`src/rtl/alu_arb_pkg.sv`:
```
// Shared types and constants for the two-requester ALU arbiter.
// Holds the FSM state encoding and the ALU operation codes seen on alu_op.
package alu_arb_pkg;

    typedef enum logic [1:0] {
        IDLE = 2'd0,
        EXEC = 2'd1,
        RESP = 2'd2
    } state_e;

    localparam logic [3:0] OP_AND = 4'b0000;
    localparam logic [3:0] OP_OR  = 4'b0001;
    localparam logic [3:0] OP_ADD = 4'b0010;
    localparam logic [3:0] OP_SUB = 4'b0011;
    localparam logic [3:0] OP_EQ  = 4'b1000;
    localparam logic [3:0] OP_XOR = 4'b1001;
    localparam logic [3:0] OP_LT  = 4'b1100;

    // Requester index to one-hot two-bit vector.
    function automatic logic [1:0] onehot2(input logic idx);
        logic [1:0] vec;
        if (idx) begin
            vec = 2'b10;
        end else begin
            vec = 2'b01;
        end
        return vec;
    endfunction

endpackage

```
`src/rtl/rr_arb2.sv`:
```
// Two-way round-robin grant: a lone requester always wins, a tie goes to prio.
// Purely combinational; the pointer itself lives in the parent FSM.
module rr_arb2
    import alu_arb_pkg::*;
(
    input  logic [1:0] req_valid,
    input  logic       prio,
    output logic [1:0] grant
);

    // Grant decode from the valid pair and the priority pointer
    always_comb begin
        grant = 2'b00;
        case (req_valid)
            2'b01:   grant = 2'b01;
            2'b10:   grant = 2'b10;
            2'b11:   grant = onehot2(prio);
            default: grant = 2'b00;
        endcase
    end

endmodule

```
`src/rtl/alu_arbiter.sv`:
```
// Arbitrates two requesters onto one shared external ALU, one operation in flight.
// Operands are held in registers so the ALU inputs never follow requester wiggles.
module alu_arbiter
    import alu_arb_pkg::*;
#(
    parameter int DATA_WIDTH    = 32,
    parameter int OPCODE_LENGTH = 4
) (
    input  logic                     clk,
    input  logic                     reset,
    input  logic [1:0]               req_valid,
    output logic [1:0]               req_ready,
    input  logic [DATA_WIDTH-1:0]    req_srca0,
    input  logic [DATA_WIDTH-1:0]    req_srca1,
    input  logic [DATA_WIDTH-1:0]    req_srcb0,
    input  logic [DATA_WIDTH-1:0]    req_srcb1,
    input  logic [OPCODE_LENGTH-1:0] req_op0,
    input  logic [OPCODE_LENGTH-1:0] req_op1,
    output logic [1:0]               rsp_valid,
    input  logic [1:0]               rsp_ready,
    output logic [DATA_WIDTH-1:0]    rsp_result,
    output logic [DATA_WIDTH-1:0]    alu_srca,
    output logic [DATA_WIDTH-1:0]    alu_srcb,
    output logic [OPCODE_LENGTH-1:0] alu_op,
    input  logic [DATA_WIDTH-1:0]    alu_result
);

    state_e                   state_r;
    state_e                   state_next_s;
    logic                     prio_r;
    logic                     owner_r;
    logic [DATA_WIDTH-1:0]    srca_r;
    logic [DATA_WIDTH-1:0]    srcb_r;
    logic [OPCODE_LENGTH-1:0] op_r;
    logic [DATA_WIDTH-1:0]    result_r;
    logic [1:0]               rsp_valid_r;
    logic [1:0]               grant_s;
    logic                     accept_s;
    logic                     rsp_hs_s;

    rr_arb2 u_rr_arb2 (
        .req_valid (req_valid),
        .prio      (prio_r),
        .grant     (grant_s)
    );

    // Handshake qualifiers for the accept and response edges
    always_comb begin
        accept_s = 1'b0;
        rsp_hs_s = 1'b0;
        if ((state_r == IDLE) && !reset) begin
            accept_s = |grant_s;
        end else begin
            accept_s = 1'b0;
        end
        if (state_r == RESP) begin
            rsp_hs_s = rsp_ready[owner_r];
        end else begin
            rsp_hs_s = 1'b0;
        end
    end

    // Ready is only offered to the granted requester while idle and out of reset
    always_comb begin
        req_ready = 2'b00;
        if ((state_r == IDLE) && !reset) begin
            req_ready = grant_s;
        end else begin
            req_ready = 2'b00;
        end
    end

    // Next-state logic
    always_comb begin
        state_next_s = state_r;
        case (state_r)
            IDLE: begin
                if (|grant_s) begin
                    state_next_s = EXEC;
                end else begin
                    state_next_s = IDLE;
                end
            end
            EXEC:    state_next_s = RESP;
            RESP: begin
                if (rsp_hs_s) begin
                    state_next_s = IDLE;
                end else begin
                    state_next_s = RESP;
                end
            end
            default: state_next_s = IDLE;
        endcase
    end

    // State, owner and round-robin pointer
    always_ff @(posedge clk) begin
        if (reset) begin
            state_r <= IDLE;
            owner_r <= 1'b0;
            prio_r  <= 1'b0;
        end else begin
            state_r <= state_next_s;
            if (accept_s) begin
                owner_r <= grant_s[1];
            end
            // The requester just served yields priority to the other one
            if (rsp_hs_s) begin
                prio_r <= ~owner_r;
            end
        end
    end

    // Operand registers loaded only on the accept edge
    always_ff @(posedge clk) begin
        if (reset) begin
            srca_r <= '0;
            srcb_r <= '0;
            op_r   <= '0;
        end else if (accept_s) begin
            if (grant_s[1]) begin
                srca_r <= req_srca1;
                srcb_r <= req_srcb1;
                op_r   <= req_op1;
            end else begin
                srca_r <= req_srca0;
                srcb_r <= req_srcb0;
                op_r   <= req_op0;
            end
        end
    end

    // Result capture at the end of EXEC and response-valid tracking
    always_ff @(posedge clk) begin
        if (reset) begin
            result_r    <= '0;
            rsp_valid_r <= 2'b00;
        end else if (state_r == EXEC) begin
            result_r    <= alu_result;
            rsp_valid_r <= onehot2(owner_r);
        end else if (rsp_hs_s) begin
            rsp_valid_r <= 2'b00;
        end
    end

    assign alu_srca   = srca_r;
    assign alu_srcb   = srcb_r;
    assign alu_op     = op_r;
    assign rsp_result = result_r;
    assign rsp_valid  = rsp_valid_r;

endmodule

```
`config.mk`:
```
export PLATFORM = asap7
export DESIGN_NAME = alu_arbiter
export DESIGN_NICKNAME = d
export VERILOG_FILES = /design/src/rtl/alu_arb_pkg.sv /design/src/rtl/rr_arb2.sv /design/src/rtl/alu_arbiter.sv
export SDC_FILE = /design/constraint.sdc
export NUM_CORES = 1
export LEC_CHECK = 0
export BUFFER_PORTS_ARGS = -buffer_cell BUFx2_ASAP7_75t_R
export CORE_ASPECT_RATIO = 0.8
export CORE_MARGIN = 1
export CORE_UTILIZATION = 50
export CORNER = WC
export CTS_CLUSTER_SIZE = 12
export DETAILED_ROUTE_END_ITERATION = 10
export PLACE_DENSITY = 0.9
export SLEW_MARGIN = 10
export SYNTH_ARGS = -nofsm -noshare
export SYNTH_HDL_FRONTEND = slang
export SYNTH_HIERARCHICAL = 1
export SYNTH_MINIMUM_KEEP_SIZE = 0
export SYNTH_SLANG_ARGS = --single-unit
```
`constraint.sdc`:
```
# times in ps, capacitances in fF
create_clock -name clk -period 860 [get_ports clk]
set_input_delay 43 -clock clk [delete_from_list [all_inputs] [get_ports clk]]
set_output_delay 43 -clock clk [all_outputs]
set_load 2 [all_outputs]
```
### After elaboration in Yosys (flattened, before gate mapping)

Cells that the tools add are included.

| word-level totals | value |
|---|---|
| word-level logic and storage cells | 36 |
| bits in writable memories | 0 |
| input bits | 174 |
| output and inout bits | 104 |
| bits in read-only memories | 0 |
| memories | 0 |
| flip-flop bits (word level) | 106 |
| latch bits | 0 |

| cells by class | value |
|---|---|
| reduce and logical (&&, ||, !) cells | 5 |
| bitwise gates (word level) | 1 |
| shift-type cells | 0 |
| multipliers | 0 |
| $add $sub $neg | 0 |
| divide/modulo/power cells | 0 |
| $lt $le $gt $ge | 1 |
| multiplexer cells | 16 |
| equal/unequal tests | 5 |

Operators by type and width:

| kind | count |
|---|---|
| $mux W32 | 2 |
| $mux W2 | 6 |
| $pmux W2 S3 | 2 |
| $eq A2 B2 Y1 const B | 3 |
| $mux W1 | 5 |
| $eq A2 B1 Y1 const B | 2 |
| $mux W4 | 1 |
| $logic_not A2 Y1 | 1 |
| $lt A1 B2 Y1 const B | 1 |
| $reduce_bool A2 Y1 | 1 |
| $reduce_or A2 Y1 | 1 |
| $logic_and A1 B1 Y1 | 1 |
| $logic_not A1 Y1 | 1 |
| $not A1 Y1 | 1 |

### Logic depth before layout (Yosys ltp)

Gate-level depths: netlist (run 1).

| depth | value |
|---|---|
| depth after elaboration | 5 |
| mapped depth | 9 |
| depth with buffers taken out | 7 |

### Cells and area by module

Netlist (run 1), hierarchy kept.

Modules (own cells, without submodules):

| module | area an instance (µm²) | cells an instance | instances | seq. area each (µm²) |
|---|---|---|---|---|
| alu_arbiter | 79.723 | 660 | 1 | 30.910 |
| rr_arb2 | 0.277 | 3 | 1 | 0.000 |

### Worst setup path before layout (run 1)

Ideal clock, no wire load.

| timing path | value |
|---|---|
| path kind | reg-to-reg |
| start point | reg prio_r |
| end point | reg srca_r[10], in the netlist alu_srca[10] |
| required time | 830.2 ps |
| stages on the path, launching flop included | 10 |
| arrival | 363.5 ps |
| path slack | 466.7 ps |
| path buffers | 2 |
| period minus slack after synthesis | 393.3 ps |
| setup time | 29.8 ps |
| cell sequence | DFFHQNx1 INVx1 OA21x2 OR2x2 NAND2x2 INVx2 BUFx4f BUFx6f OA211x2 AOI211x1 |

| between the ends | value |
|---|---|
| longest elaborated chain between the ends | 4 |
| elaborated cells on any way between the ends | 5 |
| classes of those cells | 4 x mux; 1 x reduce/logical |

RTL lines:

| element | line | RTL |
|---|---|---|
| start: declaration | alu_arbiter.sv:30 | `logic prio_r;` |
| start signal: assignment | alu_arbiter.sv:109 | `prio_r <= ~owner_r;` |
| $mux W2 (*) | alu_arb_pkg.sv:22 | `if (idx) begin` |
| $pmux W2 S3 (*) | rr_arb2.sv:14 | `case (req_valid)` |
| named net grant_s[1] | alu_arbiter.sv:37 | `logic [1:0] grant_s;` |
| $reduce_or A2 Y1 | alu_arbiter.sv:52 | `accept_s = \|grant_s;` |
| $mux W1 | alu_arbiter.sv:51 | `if ((state_r == IDLE) && !reset) begin` |
| end signal: assignment | alu_arbiter.sv:122 | `srca_r <= req_srca1;` |
| end signal: assignment | alu_arbiter.sv:126 | `srca_r <= req_srca0;` |
| end: declaration | alu_arbiter.sv:32 | `logic [DATA_WIDTH-1:0] srca_r;` |

Mark *: on every way through the listed nets, which the timed path passes. The rest lies on a longest branch.
A chain may end at the register's enable or synchronous reset.

### Worst setup path in the final report (run 1)

| timing path | value |
|---|---|
| start point | reg prio_r |
| end point | out req_ready[1] |

| between the ends | value |
|---|---|
| longest elaborated chain between the ends | 3 |

RTL lines:

| element | line | RTL |
|---|---|---|
| $mux W2 | alu_arb_pkg.sv:22 |  |
| $pmux W2 S3 | rr_arb2.sv:14 |  |
| named net grant_s[1] | alu_arbiter.sv:37 |  |
| $mux W2 | alu_arbiter.sv:66 | `if ((state_r == IDLE) && !reset) begin` |
| end: declaration | alu_arbiter.sv:12 | `output logic [1:0] req_ready,` |

The timed path passes the listed nets, and every way through them passes these cells.

==> results of run 1 <==
## worst min-delay path, cell delays in order
cell and delay, ps:
BUFx2 24, NAND2x1 14, OA211x2 35, AOI211x1 15
## worst max path at each step
stage | cells after the start | endpoint | from
CTS | 6 | req_ready[1] | prio_r$_SDFFE_PP0P_
floorplan | 9 | alu_srca[10]$_SDFFE_PP0P_ | prio_r$_SDFFE_PP0P_
detailed placement | 7 | alu_srcb[24]$_SDFFE_PP0P_ | prio_r$_SDFFE_PP0P_
finish | 6 | req_ready[1] | prio_r$_SDFFE_PP0P_
global route | 6 | req_ready[1] | prio_r$_SDFFE_PP0P_
global placement | 7 | alu_srca[12]$_SDFFE_PP0P_ | prio_r$_SDFFE_PP0P_
## logic make-up after synthesis
kind of cell / count (synthesis)
flip-flops: 106
buffers and inverters: 265
AND/OR/NAND/NOR: 115
AO/OA/AOI/OAI: 177
## per-stage QoR
stage	cell area, um2	setup WS, ps
2_1_floorplan	80.0	467
4_1_cts	108	200
6_report	108	145
5_1_grt	108	156
3_5_place_dp	96.9	303
3_3_place_gp	96.9	308
## synth_stat cells
cell type,count
AOI211x1,68
AND3x1,2
NAND2x2,1
BUFx4f,2
BUFx3,2
AND3x2,1
INVx2,3
AOI21x1,2
NAND2x1,70
OR4x1,1
DFFHQNx1,106
BUFx2,81
AO32x1,2
NAND3x1,1
BUFx6f,1
OA21x2,2
INVx1,176
OA211x2,101
AND4x1,1
OR2x2,1
AO21x1,2
AND2x2,3
OR3x1,34
## power groups by stage
stage / combinational (W) / clock, W / sequential, W
after floorplan: 0.0000518 / 0 / 0.000141
after global placement: 0.0000732 / 0 / 0.000142
after detailed placement: 0.0000740 / 0 / 0.000142
after CTS: 0.0000824 / 0.0000756 / 0.000137
after global routing: 0.0000879 / 0.0000789 / 0.000138
final: 0.0000839 / 0.0000754 / 0.000137
## layout by cell type (no fill, tap or decap), types with 2 or more instances in the layout
cell / n
BUFx3: 2
AO32x1: 2
AO21x1: 2
OR3x1: 34
BUFx24: 2
AOI211x1: 68
INVx1: 176
INVx3: 3
OA211x2: 101
NAND2x1: 70
OA21x2: 2
BUFx2: 410
DFFHQNx1: 106
INVx2: 3
AOI21x1: 2
AND3x1: 2
AND2x2: 3
BUFx4: 10
## flip-flops by register name, summed over array words and instances, names as in the netlist
register,count
prio_r,1
alu_op,4
rsp_result,32
state_r,2
alu_srcb,32
rsp_valid,2
alu_srca,32
owner_r,1
## final cells by class
type	count	area (um2)	share of cell area, %
clock inverter	4	0.335	0.309
multi-input combinational	292	34.8	32.0
sequential	106	30.9	28.5
timing repair buffer	414	30.4	28.0
clock buffer	12	1.87	1.72
inverter	179	7.87	7.26
tap	82	2.39	2.20
## routing by layer
metal  up-vias  part of all wire [%]
M5           2                   7.8
M6           0                     0
M1        2797                     -
M7           -                     0
M3         596                    46
M2        3498                    32
M4         184                    14
==> out/qor.txt, run 1 <==
crit-path cells = INVx1, OA21x2, BUFx2, BUFx6f, AND2x2, BUFx2
R2R depth = 8
vias post-DR = 7077
Final Util = 69.5%
CP max FO = 105
Hold Path Stages = 4
Peak VDD IR = 1560 uV
CTS Buf Count = 9
Fin. Hold Viols = 0
hpwl dp = 1370 um
post-synthesis adder-cell area fraction = 0%
origin of the worst min-delay path = req_srcb1[24]
Critical R2R Launch = prio_r$_SDFFE_PP0P_
WP data required = 817 ps
CTS Hold Bufs = 119
chip width = 16.1 um
drt pass-1 iters = 4
Worst setup SP type = flip-flop
mapped cell area = 80.0 um2
Hold Path Class = in2reg
CP bufs+invs = 4
Net Sw Frac = 29.0%
post-synth top area share = 38.6%
CTS H-Tree Depth = 3
complex-gate fraction of the synthesized area = 30.7%
core region area = 156 um2
delay-heaviest family, CP = buffers and inverters
failing checks = max-slew violations
DR WL/cell = 1.94 um
Setup TNS = 0 ps
M2 Routed Length = 684 um
Design Power = 0.000296 W
post_cts resized = 0
Slew headroom = -19.7%
DRC Markers = 0
clock power share = 25.5%
M3 Resource Use GR = 22.1%
Ports = 278
total die area = 215 um2
Clock Latency Late Sink = 97 ps
mean post-synth cell area = 0.121 um2
M2 Use GR = 23.8%
Setup Fix Bufs, Post-CTS = 0
Area Growth Syn to Fin = 35.6%
share of post-route cells with drive strength above 1 = 53.8%
XOR/XNOR Fraction of Synth Area = 0%
vias in the first global route = 6867
fin crit period = 715 ps
CP arrival = 672 ps
Mapped Nets = 837
P_leak = 1340 nW
Sink Count = 106
Tcrit/Tclk final = 83.1%
CTS tree = done
final std cells w/o fill = 1089
Sequential Power Share = 46.2%
R2R setup slack = 206 ps
dpl cells = 944
FMAX = 1400 MHz
global-route wire length before repair = 3310 um
vias per cell = 6.50
worst slew pin tran = 383 ps
clk root buf = BUFx4
flops & latches, synth = 106
clock slew at reported path FFs = 52 ps
FP Rows = 41
routed wl M4 = 291 um
Comb power frac = 28.3%
largest net degree at the start of global routing = 106
Slew Viols, Final = 81
Routed Antenna Nets = 0
pwr/cell area = 2730 nW/um2
WS Path Type = reg2out
# setup viols final = 0
total of warnings raised by yosys = 33
RSZ-0062 raised after global routing = false
Synth area leaders = DFFHQNx1 (39%), AOI211x1 (15%), OA211x2 (15%)
# Max-Cap Violations = 0
M4 usage = 6.55%
Pint = 0.000209 W
Starting Density = 51.3%
Nets = 1176
Filler Cell Count = 697
post-synthesis sequential area ratio = 38.6%
clk buf depth = 2
Psw = 0.0000859 W
CP max stage delay = 107 ps
simple-gate share of the synthesized area = 12.8%
status = complete, but fails checks
WL M3 = 967 um
FF-to-FF End = alu_srca[11]$_SDFFE_PP0P_
DRT iter0 DRCs = 169
CP most frequent cell = BUFx2
Hold Slack = 2.41 ps
post-synthesis cell type count = 23
Worst setup EP type = output port
grt peak-use layer = M2
final estimated routing congestion in global placement = 0.555
die height = 13.3 um
slowest cell on the critical path = BUFx2
gr usage total = 11.7%
leading area contributor after synthesis = DFFHQNx1
grt total ovfl = 0
clock skew = 5.75 ps
hold endpoint = alu_srcb[24]$_SDFFE_PP0P_
Buffers on Ports = 277
ANT cells = 0
final WL = 2110 um
Post-Syn Instances = 663
combinational family with the most area after synthesis = compound AO/OA/AOI/OAI gates
No activity file was read; power rests on OpenSTA's default activity.
==> run 2, diff against run 1 <==
--- a/config.mk
+++ b/config.mk
@@ -8,11 +8,11 @@
 export BUFFER_PORTS_ARGS = -buffer_cell BUFx2_ASAP7_75t_R
 export CORE_ASPECT_RATIO = 0.8
 export CORE_MARGIN = 1
-export CORE_UTILIZATION = 50
+export CORE_UTILIZATION = 49
 export CORNER = WC
 export CTS_CLUSTER_SIZE = 12
 export DETAILED_ROUTE_END_ITERATION = 10
-export PLACE_DENSITY = 0.9
+export PLACE_DENSITY = 0.89
 export SLEW_MARGIN = 10
 export SYNTH_ARGS = -nofsm -noshare
 export SYNTH_HDL_FRONTEND = slang
==> constraint.sdc (replaced) <==
# times in ps, capacitances in fF
create_clock -name clk -period 710 [get_ports clk]
set_input_delay 35.5 -clock clk [delete_from_list [all_inputs] [get_ports clk]]
set_output_delay 35.5 -clock clk [all_outputs]
set_load 2 [all_outputs]
==> run 2 against run 1 <==
The flow now finishes without violations. Sequential power up 21%. Critical path depth up 4. Via count up 0.83%. Design area up 2.0%. Final cell count up 2.8%. Sequential share of layout area down 0.55 points. Utilization down 1.1 points. Non-clock buffer count up 29. Largest cell class unchanged. Largest power group unchanged.
==> out/qor.txt, run 2 (synthesis gave the netlist of run 1 again) <==
R2R setup slack = 174 ps (-32 ps)
Area Growth Syn to Fin = 38.3%
Fin. Hold Viols = 0 (unchanged)
pwr/cell area = 3260 nW/um2 (+19%)
# setup viols final = 0 (unchanged)
final WL = 2130 um (+0.76%)
vias per cell = 6.37 (-2.0%)
chip width = 16.3 um (+0.89%)
Worst setup EP type = flip-flop
fin crit period = 536 ps
largest net degree at the start of global routing = 89 (-16%)
DR WL/cell = 1.90 um (-2.0%)
clk root buf = BUFx4
Buffers on Ports = 277 (unchanged)
Tcrit/Tclk final = 75.5%
Sink Count = 106 (unchanged)
gr usage total = 11.9% (+0.14 points)
origin of the worst setup path = prio_r$_SDFFE_PP0P_
hpwl dp = 1370 um (+0.28%)
routed wl M4 = 281 um (-3.4%)
Setup TNS = 0 ps (unchanged)
# Max-Cap Violations = 0 (unchanged)
share of post-route cells with drive strength above 1 = 55.2% (+1.4 points)
global-route wire length before repair = 3390 um (+2.5%)
core region area = 162 um2 (+3.6%)
DRT iter0 DRCs = 117 (-31%)
CTS Hold Bufs = 157 (+32%)
Hold Path Class = in2reg
ANT cells = 0 (unchanged)
Starting Density = 49.5% (-1.8 points)
Slew Viols, Final = 0 (-100%)
FP Rows = 42 (+2.4%)
WS Path Type = reg2reg
Slew headroom = 13.3% (+33 points)
final estimated routing congestion in global placement = 0.560 (+0.81%)
clk buf depth = 2 (unchanged)
clock slew at reported path FFs = 43 ps (-9 ps)
CTS Buf Count = 9 (unchanged)
P_leak = 1390 nW (+3.8%)
CP Capture Point = alu_srcb[25]$_SDFFE_PP0P_
Routed Antenna Nets = 0 (unchanged)
clock skew = 6.01 ps (+0.263 ps)
Peak VDD IR = 1790 uV (+15%)
die height = 13.4 um (+0.86%)
Worst setup SP type = flip-flop
vias post-DR = 7136 (+0.83%)
total die area = 219 um2 (+1.7%)
most frequent cells in the layout = BUFx2 (440), INVx1 (176), DFFHQNx1 (105), OA211x2 (101), NAND2x1 (70)
FMAX = 1870 MHz
FF-to-FF End = alu_srcb[25]$_SDFFE_PP0P_
Ports = 278 (unchanged)
WP data required = 789 ps (-28 ps)
commonest non-fill, non-tap cell in the layout = BUFx2
Layout Cell Area excl Fill = 111 um2 (+2.0%)
Post-DP Area = 97.0 um2 (+0.15%)
CTS tree = done
CP arrival = 615 ps (-57 ps)
status = completed
M2 Routed Length = 652 um (-4.7%)
Nets = 1205 (+2.5%)
Clock Latency Late Sink = 96 ps (about the same)
CTS H-Tree Depth = 3 (unchanged)
worst slew pin tran = 277 ps (-106 ps)
drt pass-1 iters = 4 (unchanged)
WL M3 = 1040 um (+7.1%)
Setup Fix Bufs, Post-CTS = 0 (unchanged)
vias in the first global route = 7396 (+7.7%)
grt total ovfl = 0 (unchanged)
R2R depth = 10 (+2)
Critical R2R Launch = prio_r$_SDFFE_PP0P_
CP max FO = 41 (-61%)
post_cts resized = 0 (unchanged)
RSZ-0062 raised after global routing = false
DRC Markers = 0 (unchanged)
-- run 2: stage by stage --
stage | cells | power, W | utilization [%] | hold WS (ps) | worst slack [ps]
4_1_cts | 1120 | 0.000360 | 68.5 | 3.39 | 185
3_5_place_dp | 947 | 0.000261 | 60.0 | 84.6 | 245
6_report | 1120 | 0.000361 | 68.5 | 8.47 | 174
2_1_floorplan | 663 | 0.000233 | - | 75.2 | 317
5_1_grt | 1120 | 0.000371 | 68.5 | 1.18 | 152
3_3_place_gp | 947 | 0.000260 | 60.0 | 84.7 | 247
-- run 2: layout make-up --
cell class | instances | area, um2
Tap cell | 84 | 2.45
Timing Repair Buffer | 443 | 32.5
Fill cell | 720 | 51.0
Inverter | 179 | 7.87
Multi-Input combinational cell | 292 | 34.8
Clock inverter | 2 | 0.146
Clock buffer | 14 | 2.06
Sequential cell | 106 | 30.9
-- run 2: per-layer routing --
| metal | GRT usage (%) | part of all wire (%) |
|---|---|---|
| M6 | 0 | 0 |
| M2 | 21.5 | 31 |
| M3 | 25.1 | 49 |
| M5 | 4.98 | 7.3 |
| M4 | 6.43 | 13 |
| M7 | 0 | 0 |
-- run 2: where the power goes --
part	total (W)	internal [W]	switching, W	leakage, nW
combinational	0.000104	0.0000534	0.0000499	1060
sequential	0.000166	0.000158	0.00000727	290
clock	0.0000902	0.0000451	0.0000451	40.5
-- run 2: worst max-delay path, stage by stage (launching register included) --
cell	delay (ps)
DFFHQNx1	81
INVx1	26
OA21x2	46
OR2x2	42
NAND2x2	19
INVx2	45
BUFx5	80
OA211x2	73
BUFx2	33
AOI211x1	23
BUFx2	37
-- run 2: how the worst min path moves through the flow --
stage	slack [ps]	depth (start not counted)	from	to
after floorplan	75	3	req_srca0[13]	alu_srca[13]$_SDFFE_PP0P_
after global placement	85	1	alu_srcb[31]$_SDFFE_PP0P_	alu_srcb[31]$_SDFFE_PP0P_
after CTS	3	4	rsp_ready[1]	rsp_valid[1]$_SDFFE_PP0P_
final	8	4	rsp_ready[1]	rsp_valid[1]$_SDFFE_PP0P_
after global routing	1	4	rsp_ready[1]	rsp_valid[1]$_SDFFE_PP0P_
after detailed placement	85	1	alu_srca[24]$_SDFFE_PP0P_	alu_srca[24]$_SDFFE_PP0P_
